$ cat src/rtl/cla_wide_add_seq.sv
// Multi-precision add sequencer: feeds a 32-bit adder one word slice per step,
// chains its carry between slices and returns the assembled wide sum.
module cla_wide_add_seq #(
    parameter int unsigned WORDS   = 4,
    parameter int unsigned ADD_LAT = 1
) (
    input  logic                  clk_i,
    input  logic                  aresetn_i,
    input  logic                  start_i,
    input  logic [32*WORDS-1:0]   a_i,
    input  logic [32*WORDS-1:0]   b_i,
    input  logic                  carry_i,
    output logic                  busy_o,
    output logic                  done_o,
    output logic [32*WORDS-1:0]   sum_o,
    output logic                  carry_o,
    output logic [31:0]           add_a_o,
    output logic [31:0]           add_b_o,
    output logic                  add_carry_o,
    input  logic [31:0]           add_sum_i,
    input  logic                  add_carry_i
);

    localparam int unsigned W     = 32 * WORDS;
    localparam int unsigned IDX_W = (WORDS > 1) ? $clog2(WORDS) : 1;
    localparam int unsigned LAT_W = $clog2(ADD_LAT + 1);

    localparam logic [IDX_W-1:0] IDX_LAST = IDX_W'(WORDS - 1);
    localparam logic [LAT_W-1:0] LAT_LAST = LAT_W'(ADD_LAT);

    typedef enum logic {
        S_IDLE = 1'b0,
        S_RUN  = 1'b1
    } state_e;

    state_e             state_q,  state_d;
    logic [IDX_W-1:0]   idx_q,    idx_d;
    logic [LAT_W-1:0]   lat_q,    lat_d;
    logic [W-1:0]       opa_q,    opa_d;
    logic [W-1:0]       opb_q,    opb_d;
    logic               cy_q,     cy_d;
    logic [W-1:0]       shadow_q, shadow_d;
    logic [W-1:0]       sum_q,    sum_d;
    logic               carry_q,  carry_d;
    logic               busy_q,   busy_d;
    logic               done_q,   done_d;
    logic [31:0]        add_a_q,  add_a_d;
    logic [31:0]        add_b_q,  add_b_d;
    logic               add_cy_q, add_cy_d;
    logic [IDX_W-1:0]   idx_nxt;

    // Next-state and next-output logic
    always_comb begin
        state_d  = state_q;
        idx_d    = idx_q;
        lat_d    = lat_q;
        opa_d    = opa_q;
        opb_d    = opb_q;
        cy_d     = cy_q;
        shadow_d = shadow_q;
        sum_d    = sum_q;
        carry_d  = carry_q;
        busy_d   = busy_q;
        done_d   = 1'b0;
        add_a_d  = add_a_q;
        add_b_d  = add_b_q;
        add_cy_d = add_cy_q;
        idx_nxt  = IDX_W'(idx_q + 1'b1);

        case (state_q)
            S_IDLE: begin
                add_a_d  = '0;
                add_b_d  = '0;
                add_cy_d = 1'b0;
                if (start_i) begin
                    state_d  = S_RUN;
                    opa_d    = a_i;
                    opb_d    = b_i;
                    cy_d     = carry_i;
                    idx_d    = '0;
                    lat_d    = '0;
                    busy_d   = 1'b1;
                    add_a_d  = a_i[31:0];
                    add_b_d  = b_i[31:0];
                    add_cy_d = carry_i;
                end
            end
            S_RUN: begin
                if (lat_q != LAT_LAST) begin
                    lat_d = LAT_W'(lat_q + 1'b1);
                end else begin
                    lat_d = '0;
                    cy_d  = add_carry_i;
                    shadow_d[{idx_q, 5'd0} +: 32] = add_sum_i;
                    if (idx_q == IDX_LAST) begin
                        // Top word bypasses the shadow so the result lands atomically
                        state_d  = S_IDLE;
                        sum_d    = shadow_q;
                        sum_d[W-1 -: 32] = add_sum_i;
                        carry_d  = add_carry_i;
                        done_d   = 1'b1;
                        busy_d   = 1'b0;
                        add_a_d  = '0;
                        add_b_d  = '0;
                        add_cy_d = 1'b0;
                    end else begin
                        idx_d    = idx_nxt;
                        add_a_d  = opa_q[{idx_nxt, 5'd0} +: 32];
                        add_b_d  = opb_q[{idx_nxt, 5'd0} +: 32];
                        add_cy_d = add_carry_i;
                    end
                end
            end
            default: state_d = S_IDLE;
        endcase
    end

    // State and output registers
    always_ff @(posedge clk_i or negedge aresetn_i) begin
        if (!aresetn_i) begin
            state_q  <= S_IDLE;
            idx_q    <= '0;
            lat_q    <= '0;
            opa_q    <= '0;
            opb_q    <= '0;
            cy_q     <= 1'b0;
            shadow_q <= '0;
            sum_q    <= '0;
            carry_q  <= 1'b0;
            busy_q   <= 1'b0;
            done_q   <= 1'b0;
            add_a_q  <= '0;
            add_b_q  <= '0;
            add_cy_q <= 1'b0;
        end else begin
            state_q  <= state_d;
            idx_q    <= idx_d;
            lat_q    <= lat_d;
            opa_q    <= opa_d;
            opb_q    <= opb_d;
            cy_q     <= cy_d;
            shadow_q <= shadow_d;
            sum_q    <= sum_d;
            carry_q  <= carry_d;
            busy_q   <= busy_d;
            done_q   <= done_d;
            add_a_q  <= add_a_d;
            add_b_q  <= add_b_d;
            add_cy_q <= add_cy_d;
        end
    end

    assign busy_o      = busy_q;
    assign done_o      = done_q;
    assign sum_o       = sum_q;
    assign carry_o     = carry_q;
    assign add_a_o     = add_a_q;
    assign add_b_o     = add_b_q;
    assign add_carry_o = add_cy_q;

endmodule

$ cat config.mk
export PLATFORM = ihp-sg13g2
export DESIGN_NAME = cla_wide_add_seq
export DESIGN_NICKNAME = d
export VERILOG_FILES = /design/src/rtl/cla_wide_add_seq.sv
export SDC_FILE = /design/constraint.sdc
export NUM_CORES = 1
export LEC_CHECK = 0
export BUFFER_PORTS_ARGS = -buffer_cell sg13g2_buf_2
export CAP_MARGIN = 20
export CORE_ASPECT_RATIO = 0.5
export CORE_MARGIN = 25
export CORE_UTILIZATION = 39
export DETAILED_ROUTE_END_ITERATION = 10
export GPL_TIMING_DRIVEN = 0
export SYNTH_ARGS = -nofsm -noshare
export SYNTH_HDL_FRONTEND = slang
export SYNTH_SLANG_ARGS = --single-unit
$ cat constraint.sdc
create_clock -name clk_i -period 1 [get_ports clk_i]
set_input_delay 0.1 -clock clk_i [delete_from_list [all_inputs] [get_ports clk_i]]
set_output_delay 0.1 -clock clk_i [all_outputs]
set_load 0.03 [all_outputs]
==> results of run 1 <==
-- synth_stat cells --
library cell / number
inv_1: 127
buf_1: 20
nand2_2: 1
nand2b_1: 3
a21o_1: 2
a21oi_1: 6
mux2_1: 419
a22oi_1: 124
nor2_1: 5
dfrbpq_1: 488
nor2b_1: 3
buf_4: 13
buf_8: 14
inv_2: 1
buf_2: 60
o21ai_1: 132
nor3_2: 2
nand2_1: 129
nor3_1: 1
nand4_1: 1
-- power groups by stage --
stage | Sequential, mW | Clock [mW] | Combinational, mW
6_report | 43.1 | 17.9 | 34.6
5_1_grt | 43.9 | 18.7 | 36.7
3_3_place_gp | 43.7 | 0 | 23.7
2_1_floorplan | 45.9 | 0 | 12.8
3_5_place_dp | 43.2 | 0 | 25.1
4_1_cts | 43.1 | 18.0 | 32.7
-- how the worst min path moves through the flow --
stage / start / slack [ps] / to / cells after the start
2_1_floorplan: aresetn_i / 200 / add_a_o[0] / 0
3_3_place_gp: b_i[88] / 260 / opb_q[88] / 3
3_5_place_dp: b_i[31] / 270 / add_b_o[31] / 3
4_1_cts: b_i[19] / 2 / add_b_o[19] / 3
5_1_grt: b_i[19] / 5 / add_b_o[19] / 3
6_report: a_i[10] / 40 / add_a_o[10] / 3
-- kinds of logic after synthesis --
family                 synth area share
AOI/OAI and AO/OA                0.0706
DFF                               0.644
and+or+nand+nor                  0.0294
muxes                             0.205
buffers and inverters            0.0514
-- per-stage QoR --
stage	setup WS (ps)	util
final	-274	0.615
after global placement	-5550	0.443
after global routing	-353	0.615
after floorplan	18.0	-
after detailed placement	-1120	0.457
after CTS	-309	0.599
-- per-layer routing --
layer | vias to the layer above | GRT usage
Metal1 | 8061 | -
Metal2 | 7988 | 0.283
Metal3 | 498 | 0.138
Metal4 | 0 | 0.00641
Metal5 | - | 0
-- area by class of cell --
type | instances | area, µm² | area share
buffer | 100 | 2770 | 0.0481
sequential | 488 | 23900 | 0.414
clock buffer | 81 | 3670 | 0.0637
multi-input combinational | 828 | 11500 | 0.199
inverter | 128 | 704 | 0.0122
timing repair buffer | 1044 | 15200 | 0.263
-- registers in the layout, indices dropped and copies added, names as in the netlist --
| signal | cells |
|---|---|
| opa_q | 96 |
| add_carry_o | 1 |
| add_b_o | 32 |
| lat_q | 1 |
| opb_q | 96 |
| add_a_o | 32 |
| carry_o | 1 |
| idx_q | 2 |
| sum_o | 128 |
| busy_o | 1 |
| done_o | 1 |
| state_q | 1 |
| shadow_q | 96 |
-- what timing repair did --
item                       CTS  global route
setup endpoints to repair  626           571
hold buffers               274             0
resized for setup          536           115
pin swaps                   38            20
setup buffers               63            36
hold endpoints to repair   371             0
-- cells in the final DEF, fill, tap and decap left out --
| master | instances |
|---|---|
| a21o_1 | 2 |
| a21oi_1 | 6 |
| a22oi_1 | 124 |
| buf_1 | 101 |
| buf_16 | 197 |
| buf_2 | 530 |
| buf_4 | 26 |
| buf_8 | 97 |
| dfrbpq_1 | 486 |
| dfrbpq_2 | 2 |
| dlygate4sd3_1 | 274 |
| inv_1 | 126 |
| inv_2 | 1 |
| inv_4 | 1 |
| mux2_1 | 419 |
| nand2_1 | 88 |
| nand2_2 | 42 |
| nand2b_1 | 3 |
| nand4_1 | 1 |
| nor2_1 | 3 |
| nor2_2 | 2 |
| nor2b_1 | 1 |
| nor2b_2 | 2 |
| nor3_2 | 3 |
| o21ai_1 | 132 |
-- worst reg2reg max path: cells and delay by family, from the launching register on --
| family | cells | stage delay [ps] |
|---|---|---|
| simple gates | 2 | 170 |
| flops | 1 | 190 |
| buf+inv | 8 | 640 |
| mux | 1 | 150 |
==> results.sh, run 1 <==
export IMPL_status="finished, violations left"
export IMPL_violations="max-fanout violations, negative setup slack"
export IMPL_area_growth_pct=55.4
export IMPL_grt_pass1_wl_um=151000
export IMPL_totalWireLength_um=108000
export IMPL_cts_root_buf="buf_16"
export IMPL_reg2reg_from="state_q"
export IMPL_final_cells=2669
export IMPL_finClkSkew_ps=5.77
export IMPL_cts_made_buffers=78
export IMPL_fmax_ghz=0.785
export IMPL_max_slew_margin=0.898
export IMPL_worstPathArrival_ps=1470
export IMPL_fin_setup_tns_ps=-78500
export IMPL_path_delay_family="buffers and inverters"
export IMPL_worst_hold_slack_ps=37.2
export IMPL_netlist_area_leader_share=0.644
export IMPL_max_vdd_ir_drop_uv=38900
export IMPL_die_area_um2=130000
export IMPL_cts_sinks=488
export IMPL_wl_metal2_um=63400
export IMPL_hold_violations=0
export IMPL_drc=0
export IMPL_rsz0062_at_grt="yes"
export IMPL_p_leak_nw=2980
export IMPL_start_util=0.395
export IMPL_die_h_um=268
export IMPL_ios=489
export IMPL_rows=57
export IMPL_seq_area_frac_synth=0.644
export IMPL_swShare=0.255
export IMPL_grt_pass1_vias=17402
export IMPL_min_path_type="input port to flop"
export IMPL_p_switching_mw=24.3
export IMPL_tightest_slew_ps=256
export IMPL_drv_fanout=1
export IMPL_taps=0
export IMPL_fin_ws_ps=-274
export IMPL_drt_initial_drc_count=1184
export IMPL_clock_latency_ps=320
export IMPL_grt_max_degree=17
export IMPL_core_area_um2=93900
export IMPL_syn_area_um2=37100
export IMPL_wl_metal4_um=5130
export IMPL_ys_warn_count=1
export IMPL_yosysTopAreaCell="dfrbpq_1"
export IMPL_die_w_um=486
export IMPL_io_buffer_count=488
export IMPL_dp_hpwl_um=78700
export IMPL_internal_power_mw=71.3
export IMPL_worstSetupPathType="flop to flop"
export IMPL_cp_slowest_cell="dfrbpq_2"
export IMPL_fillers=4161
export IMPL_placed_cell_area_um2=42900
export IMPL_cp_max_fo=8
export IMPL_gp_congestion=0.525
export IMPL_setup_worst_path_end_class="flop"
export IMPL_synth_cell_type_count=20
export IMPL_crit_end="shadow_q[60]"
export IMPL_cts_max_level=4
export IMPL_routed_wl_metal3_um=39100
export IMPL_syn_inst=1551
export IMPL_dr_pass1_iters=4
export IMPL_required_ps=1190
export IMPL_power_mw=95.6
export IMPL_netlist_top_cells_area="dfrbpq_1 64%, mux2_1 20%, a22oi_1 3.6%"
export IMPL_diodes=0
export IMPL_wl_per_cell_um=40.3
export IMPL_ys_ff_latch=488
export IMPL_crit_path_start="state_q"
export IMPL_combPwrFrac=0.362
export IMPL_r2r_end="shadow_q[60]"
export IMPL_fin_crit_sh=1.27
export IMPL_overflow=0
export IMPL_syn_avg_cell_area_um2=23.9
export IMPL_crit_path_max_incr_delay_ps=190
export IMPL_final_layout_size_suffix_gt1_frac=0.338
export IMPL_power_density_nw_per_um2=1660
export IMPL_final_nets=2961
export IMPL_grt_total_usage=0.103
export IMPL_final_area_um2=57700
export IMPL_viasPerCell=6.20
export IMPL_crit_chain="buf_8 > buf_16 > buf_2 > buf_8 > nand2_2 > buf_2 > nor2_2 > buf_8 > buf_16 > buf_16 > mux2_1"
export IMPL_vias=16547
export IMPL_p_clk_frac=0.187
export IMPL_finalSetupViolCount=471
export IMPL_cts_tree="done"
export IMPL_p_seq_frac=0.451
export IMPL_maxCapViolCount=0
export IMPL_antenna_found_initial=0
export IMPL_path_depth=11
export IMPL_slew_viol_final=0
export IMPL_cts_path_max_buffers=3
export IMPL_cp_num_buf_inv=8
export IMPL_worst_setup_path_start_kind="flop"
export IMPL_r2r_setup_slack_ps=-270
export IMPL_top_layer_used="Metal4"
export IMPL_clk_pin_slew_ps=20
export IMPL_synthesis_nets=1844
export IMPL_place_inst=2226
export IMPL_r2r_cells=11
export IMPL_postRouteAntennaNets=0
export IMPL_fin_crit_ps=1270
No activity file was read; power rests on OpenSTA's default activity.
==> inputs of run 2 (changes only) <==
CELL_PAD_IN_SITES_DETAIL_PLACEMENT = 1   (was default)
CELL_PAD_IN_SITES_GLOBAL_PLACEMENT = 1   (was default)
PLACE_DENSITY_LB_ADDON = 0.1   (was default)
==> run 2 against run 1 <==
Compared with the run above:
- the run still ends with max-fanout violations, negative setup slack unresolved
- register-to-register slack worse by 40 ps
- via count down 0.54%
- non-clock buffer count up 25
- largest power group unchanged
==> results.sh, run 2 (same netlist as run 1, synthesis figures left out) <==
export IMPL_die_area_um2=130000
export IMPL_fin_crit_ps=1320
export IMPL_place_ws_ps=-1150
export IMPL_grt_total_usage=0.107
export IMPL_final_cells=2695
export IMPL_io_buffer_count=488
export IMPL_mostFrequentLayoutCell="buf_2"
export IMPL_most_common_layout_cells="522 x buf_2, 486 x dfrbpq_1, 419 x mux2_1"
export IMPL_tightest_slew_ps=283
export IMPL_p_leak_nw=2660
export IMPL_grt_pass1_wl_um=157000
export IMPL_die_h_um=268
export IMPL_hold_violations=0
export IMPL_fillers=5072
export IMPL_core_area_um2=93900
export IMPL_slew_viol_final=0
export IMPL_start_util=0.395
export IMPL_postRouteAntennaNets=0
export IMPL_required_ps=1210
export IMPL_rsz0062_at_grt="yes"
export IMPL_clock_latency_ps=330
export IMPL_largest_register_ffs=128
export IMPL_finClkSkew_ps=16.7
export IMPL_drv_fanout=1
export IMPL_fin_ws_ps=-316
export IMPL_min_path_type="input port to flop"
export IMPL_crit_chain="buf_8 > buf_16 > buf_8 > buf_16 > nand2_2 > nor3_2 > buf_8 > buf_16 > buf_16 > buf_1 > mux2_1"
export IMPL_grt_max_degree=17
export IMPL_drt_initial_drc_count=936
export IMPL_grt_pass1_vias=17973
export IMPL_path_common_cell="buf_16"
export IMPL_totalWireLength_um=112000
export IMPL_ios=489
export IMPL_finalSetupViolCount=519
export IMPL_final_nets=2986
export IMPL_dp_hpwl_um=79300
export IMPL_worstPathArrival_ps=1530
export IMPL_worstSetupPathType="flop to flop"
export IMPL_wl_metal2_um=67700
export IMPL_wl_metal4_um=2720
export IMPL_dr_pass1_iters=5
export IMPL_cts_root_buf="buf_16"
export IMPL_cts_sinks=488
export IMPL_final_layout_size_suffix_gt1_frac=0.326
export IMPL_place_inst=2223
export IMPL_clk_pin_slew_ps=30
export IMPL_max_vdd_ir_drop_uv=30100
export IMPL_worst_setup_path_start_kind="flop"
export IMPL_cts_tree="done"
export IMPL_cp_slowest_cell="dfrbpq_2"
export IMPL_die_w_um=486
export IMPL_cts_max_level=4
export IMPL_maxCapViolCount=0
export IMPL_vias=16457
export IMPL_gp_congestion=0.547
export IMPL_antenna_found_initial=1
export IMPL_overflow=0
export IMPL_taps=0
export IMPL_max_slew_margin=0.887
export IMPL_area_growth_pct=58.0
export IMPL_routed_wl_metal3_um=41600
export IMPL_power_density_nw_per_um2=1660
export IMPL_viasPerCell=6.11
export IMPL_rows=57
export IMPL_cts_path_max_buffers=3
export IMPL_drc=0
export IMPL_wl_per_cell_um=41.6
export IMPL_crit_path_max_incr_delay_ps=200
export IMPL_top_layer_used="Metal4"
export IMPL_cp_max_fo=7
export IMPL_fmax_ghz=0.760
export IMPL_fin_crit_sh=1.32
export IMPL_cts_made_buffers=78
export IMPL_violations="max-fanout violations, negative setup slack"
export IMPL_setup_worst_path_end_class="flop"
export IMPL_status="finished, violations left"
[run 2: changes by cell type in the layout (fill, tap and decap cells not counted), moves of 8 or more]
cell | previous run | this run
buf_16 | 197 | 220
buf_2 | 530 | 522
dlygate4sd3_1 | 274 | 288
nand2_2 | 42 | 9
nand2_1 | 88 | 121
[run 2: layer usage]
metal,global-route usage,vias to the layer above
Metal1,-,8108
Metal2,0.294,8058
Metal3,0.149,291
Metal4,0.00211,0
Metal5,0,-
[run 2: metrics by stage]
| step | TNS, ps | util | instance area [µm²] | total power [mW] | hold WS, ps |
|---|---|---|---|---|---|
| 2_1_floorplan | 0 | - | 37100 | 58.7 | 196 |
| 3_3_place_gp | -2720290 | 0.443 | 41600 | 67.6 | 262 |
| 3_5_place_dp | -436950 | 0.457 | 42900 | 68.4 | 266 |
| 4_1_cts | -72570 | 0.610 | 57200 | 95.1 | 1.02 |
| 5_1_grt | -113360 | 0.625 | 58700 | 101 | -11.7 |
| 6_report | -88700 | 0.625 | 58700 | 97.6 | 27.1 |
[run 2: report_power, final]
group	total, mW	switching (mW)	internal, mW
combinational	36.4	15.5	20.9
sequential	43.2	3.13	40.1
clock	18.0	6.18	11.8
[run 2: worst paths after layout]
path / slack (ps) / start / end / depth (start not counted)
worst max register to register: -320 / state_q / shadow_q[91] / 11
worst min-delay path: 30 / a_i[10] / add_a_o[10] / 3
min in group asynchronous: 360 / aresetn_i / opa_q[56] / 3
worst max-delay path: -320 / state_q / shadow_q[91] / 11
worst min register to register: 300 / add_b_o[11] / add_b_o[11] / 2
max in group asynchronous: -30 / aresetn_i / add_b_o[16] / 5
[run 2: cell type report]
| type | instances | area [µm²] | share of cell area |
|---|---|---|---|
| Sequential cell | 488 | 23900 | 0.407 |
| Timing Repair Buffer | 1070 | 15900 | 0.271 |
| Multi-Input combinational cell | 828 | 11400 | 0.194 |
| Clock buffer | 81 | 3670 | 0.0626 |
| Buffer | 99 | 3070 | 0.0523 |
| Inverter | 128 | 713 | 0.0122 |
| Antenna cell | 1 | 5.44 | 0.0000927 |
[run 2: worst max-delay path: cells and delay by family, from the launching register on]
kind / cells / cell delay (ps)
AND/OR/NAND/NOR: 2 / 200
buffers and inverters: 8 / 640
flip-flops: 1 / 200
multiplexers: 1 / 150
[run 2: what timing repair did]
| item | in CTS | in global routing |
|---|---|---|
| hold buffers | 289 | 0 |
| setup endpoints to repair | 586 | 563 |
| pin swaps | 72 | 66 |
| endpoints found under the hold margin | 387 | 0 |
| resized for setup | 555 | 99 |
| setup buffers | 71 | 42 |
==> inputs of run 3 (changes only) <==
CORE_UTILIZATION = 40   (was 39)
==> run 3 against run 2 <==
Compared with the run above:
- the run still ends with max-fanout violations, negative setup slack unresolved
- utilization is 0.23 points lower
- critical path depth stayed put
- cell count is 1.2% lower
- final area is 3.4% lower
- largest cell class unchanged
- highest routed layer is now Metal5
- die area is 2.1% lower
- sequential share of layout area is 1.4 points higher
- via count is 1.9% lower
- sequential power hardly changed
==> results.sh, run 3 (same netlist as run 1, synthesis figures left out) <==
export IMPL_fin_setup_tns_ps=-83170
export IMPL_multiInputGateArea_um2=11400
export IMPL_ios=489
export IMPL_cts_made_buffers=78
export IMPL_dp_hpwl_um=78900
export IMPL_power_density_nw_per_um2=1670
export IMPL_drt_initial_drc_count=927
export IMPL_most_common_layout_cells="522 x buf_2, 486 x dfrbpq_1, 419 x mux2_1"
export IMPL_cts_sinks=488
export IMPL_placed_cell_area_um2=42900
export IMPL_max_slew_margin=0.894
export IMPL_gp_congestion=0.542
export IMPL_status="finished, violations left"
export IMPL_die_h_um=265
export IMPL_mostFrequentLayoutCell="buf_2"
export IMPL_clk_pin_slew_ps=30
export IMPL_final_nets=2956
export IMPL_io_buffer_count=488
export IMPL_cts_max_level=4
export IMPL_finClkSkew_ps=8.13
export IMPL_diodes=0
export IMPL_rows=56
export IMPL_largest_register_ffs=128
export IMPL_tightest_slew_ps=267
export IMPL_slew_viol_final=0
export IMPL_grt_total_usage=0.105
export IMPL_wl_per_cell_um=40.8
export IMPL_taps=0
export IMPL_cts_root_buf="buf_16"
export IMPL_fin_crit_ps=1330
export IMPL_worst_setup_path_start_kind="flop"
export IMPL_worstPathArrival_ps=1520
export IMPL_cp_max_fo=8
export IMPL_postRouteAntennaNets=0
export IMPL_area_growth_pct=52.7
export IMPL_core_area_um2=91000
export IMPL_p_leak_nw=2570
export IMPL_final_layout_size_suffix_gt1_frac=0.316
export IMPL_antenna_found_initial=1
export IMPL_fin_crit_sh=1.33
export IMPL_vias=16145
export IMPL_worstSetupPathType="flop to flop"
export IMPL_fin_ws_ps=-327
export IMPL_drv_fanout=1
export IMPL_violations="max-fanout violations, negative setup slack"
export IMPL_regArea_um2=23900
export IMPL_cts_tree="done"
export IMPL_viasPerCell=6.06
export IMPL_dr_pass1_iters=5
export IMPL_maxCapViolCount=0
export IMPL_totalWireLength_um=109000
export IMPL_cts_path_max_buffers=3
export IMPL_rsz0062_at_grt="yes"
export IMPL_min_path_type="input port to flop"
export IMPL_fillers=4944
export IMPL_die_area_um2=128000
export IMPL_grt_pass1_vias=17580
export IMPL_grt_max_degree=17
export IMPL_start_util=0.408
export IMPL_clock_latency_ps=320
export IMPL_die_w_um=481
export IMPL_grt_pass1_wl_um=149000
export IMPL_fmax_ghz=0.754
export IMPL_max_vdd_ir_drop_uv=27100
export IMPL_overflow=0
export IMPL_final_area_um2=56700
export IMPL_setup_worst_path_end_class="flop"
export IMPL_hold_violations=0
export IMPL_finalSetupViolCount=492
export IMPL_drc=0
export IMPL_required_ps=1200
export IMPL_power_mw=94.4
-- run 3: timing repair --
action / CTS / global route
endpoints found under the hold margin: 386 / 2
resized for setup: 336 / 213
hold buffers: 287 / 4
setup buffers: 38 / 33
setup endpoints to repair: 551 / 567
pin swaps: 15 / 67
-- run 3: final timing paths --
kind                                      to  cells after the start        start  slack [ps]
worst min register to register   add_a_o[30]                      2  add_a_o[30]         290
min in group asynchronous          sum_o[64]                      3    aresetn_i         380
worst max register to register  shadow_q[81]                     11      state_q        -330
worst min-delay path              add_b_o[2]                      3       b_i[2]          50
worst max-delay path            shadow_q[81]                     11      state_q        -330
max in group asynchronous         sum_o[119]                      6    aresetn_i         -70
-- run 3: layer usage --
metal | GRT usage | up-vias | routed length (µm)
Metal4 | 0.00259 | 2 | 2690
Metal2 | 0.283 | 7834 | 64900
Metal1 | - | 8039 | -
Metal5 | 0 | - | 6
Metal3 | 0.148 | 270 | 41200
-- run 3: where the power goes --
part           internal, mW  switching [mW]
Combinational          18.5            14.9
Sequential             40.1            3.02
Clock                  11.8            6.14
Total                  70.3            24.1
-- run 3: through the flow --
| step | worst slack (ps) | hold WS (ps) | utilization | std cells |
|---|---|---|---|---|
| 6_report | -327 | 50.4 | 0.623 | 2664 |
| 5_1_grt | -394 | 5.59 | 0.623 | 2664 |
| 4_1_cts | -295 | 3.62 | 0.595 | 2631 |
| 3_5_place_dp | -1080 | 267 | 0.471 | 2226 |
| 3_3_place_gp | -5920 | 262 | 0.457 | 2039 |
| 2_1_floorplan | 18.0 | 196 | - | 1551 |
-- run 3: cell type report --
cell class | count | share of cell area
repair buffers | 1035 | 0.254
plain buffers | 104 | 0.0465
clock buffers | 81 | 0.0648
inverters | 128 | 0.0124
flip-flops and latches | 488 | 0.422
multi-input cells | 828 | 0.201
-- run 3: critical path, stage by stage (launching register included) --
cell and delay (ps):
dfrbpq_2 200, buf_8 80, buf_16 60, buf_1 70
buf_8 70, nand2_2 70, buf_8 100, nor3_2 90
buf_8 120, buf_16 80, buf_8 80, mux2_1 160
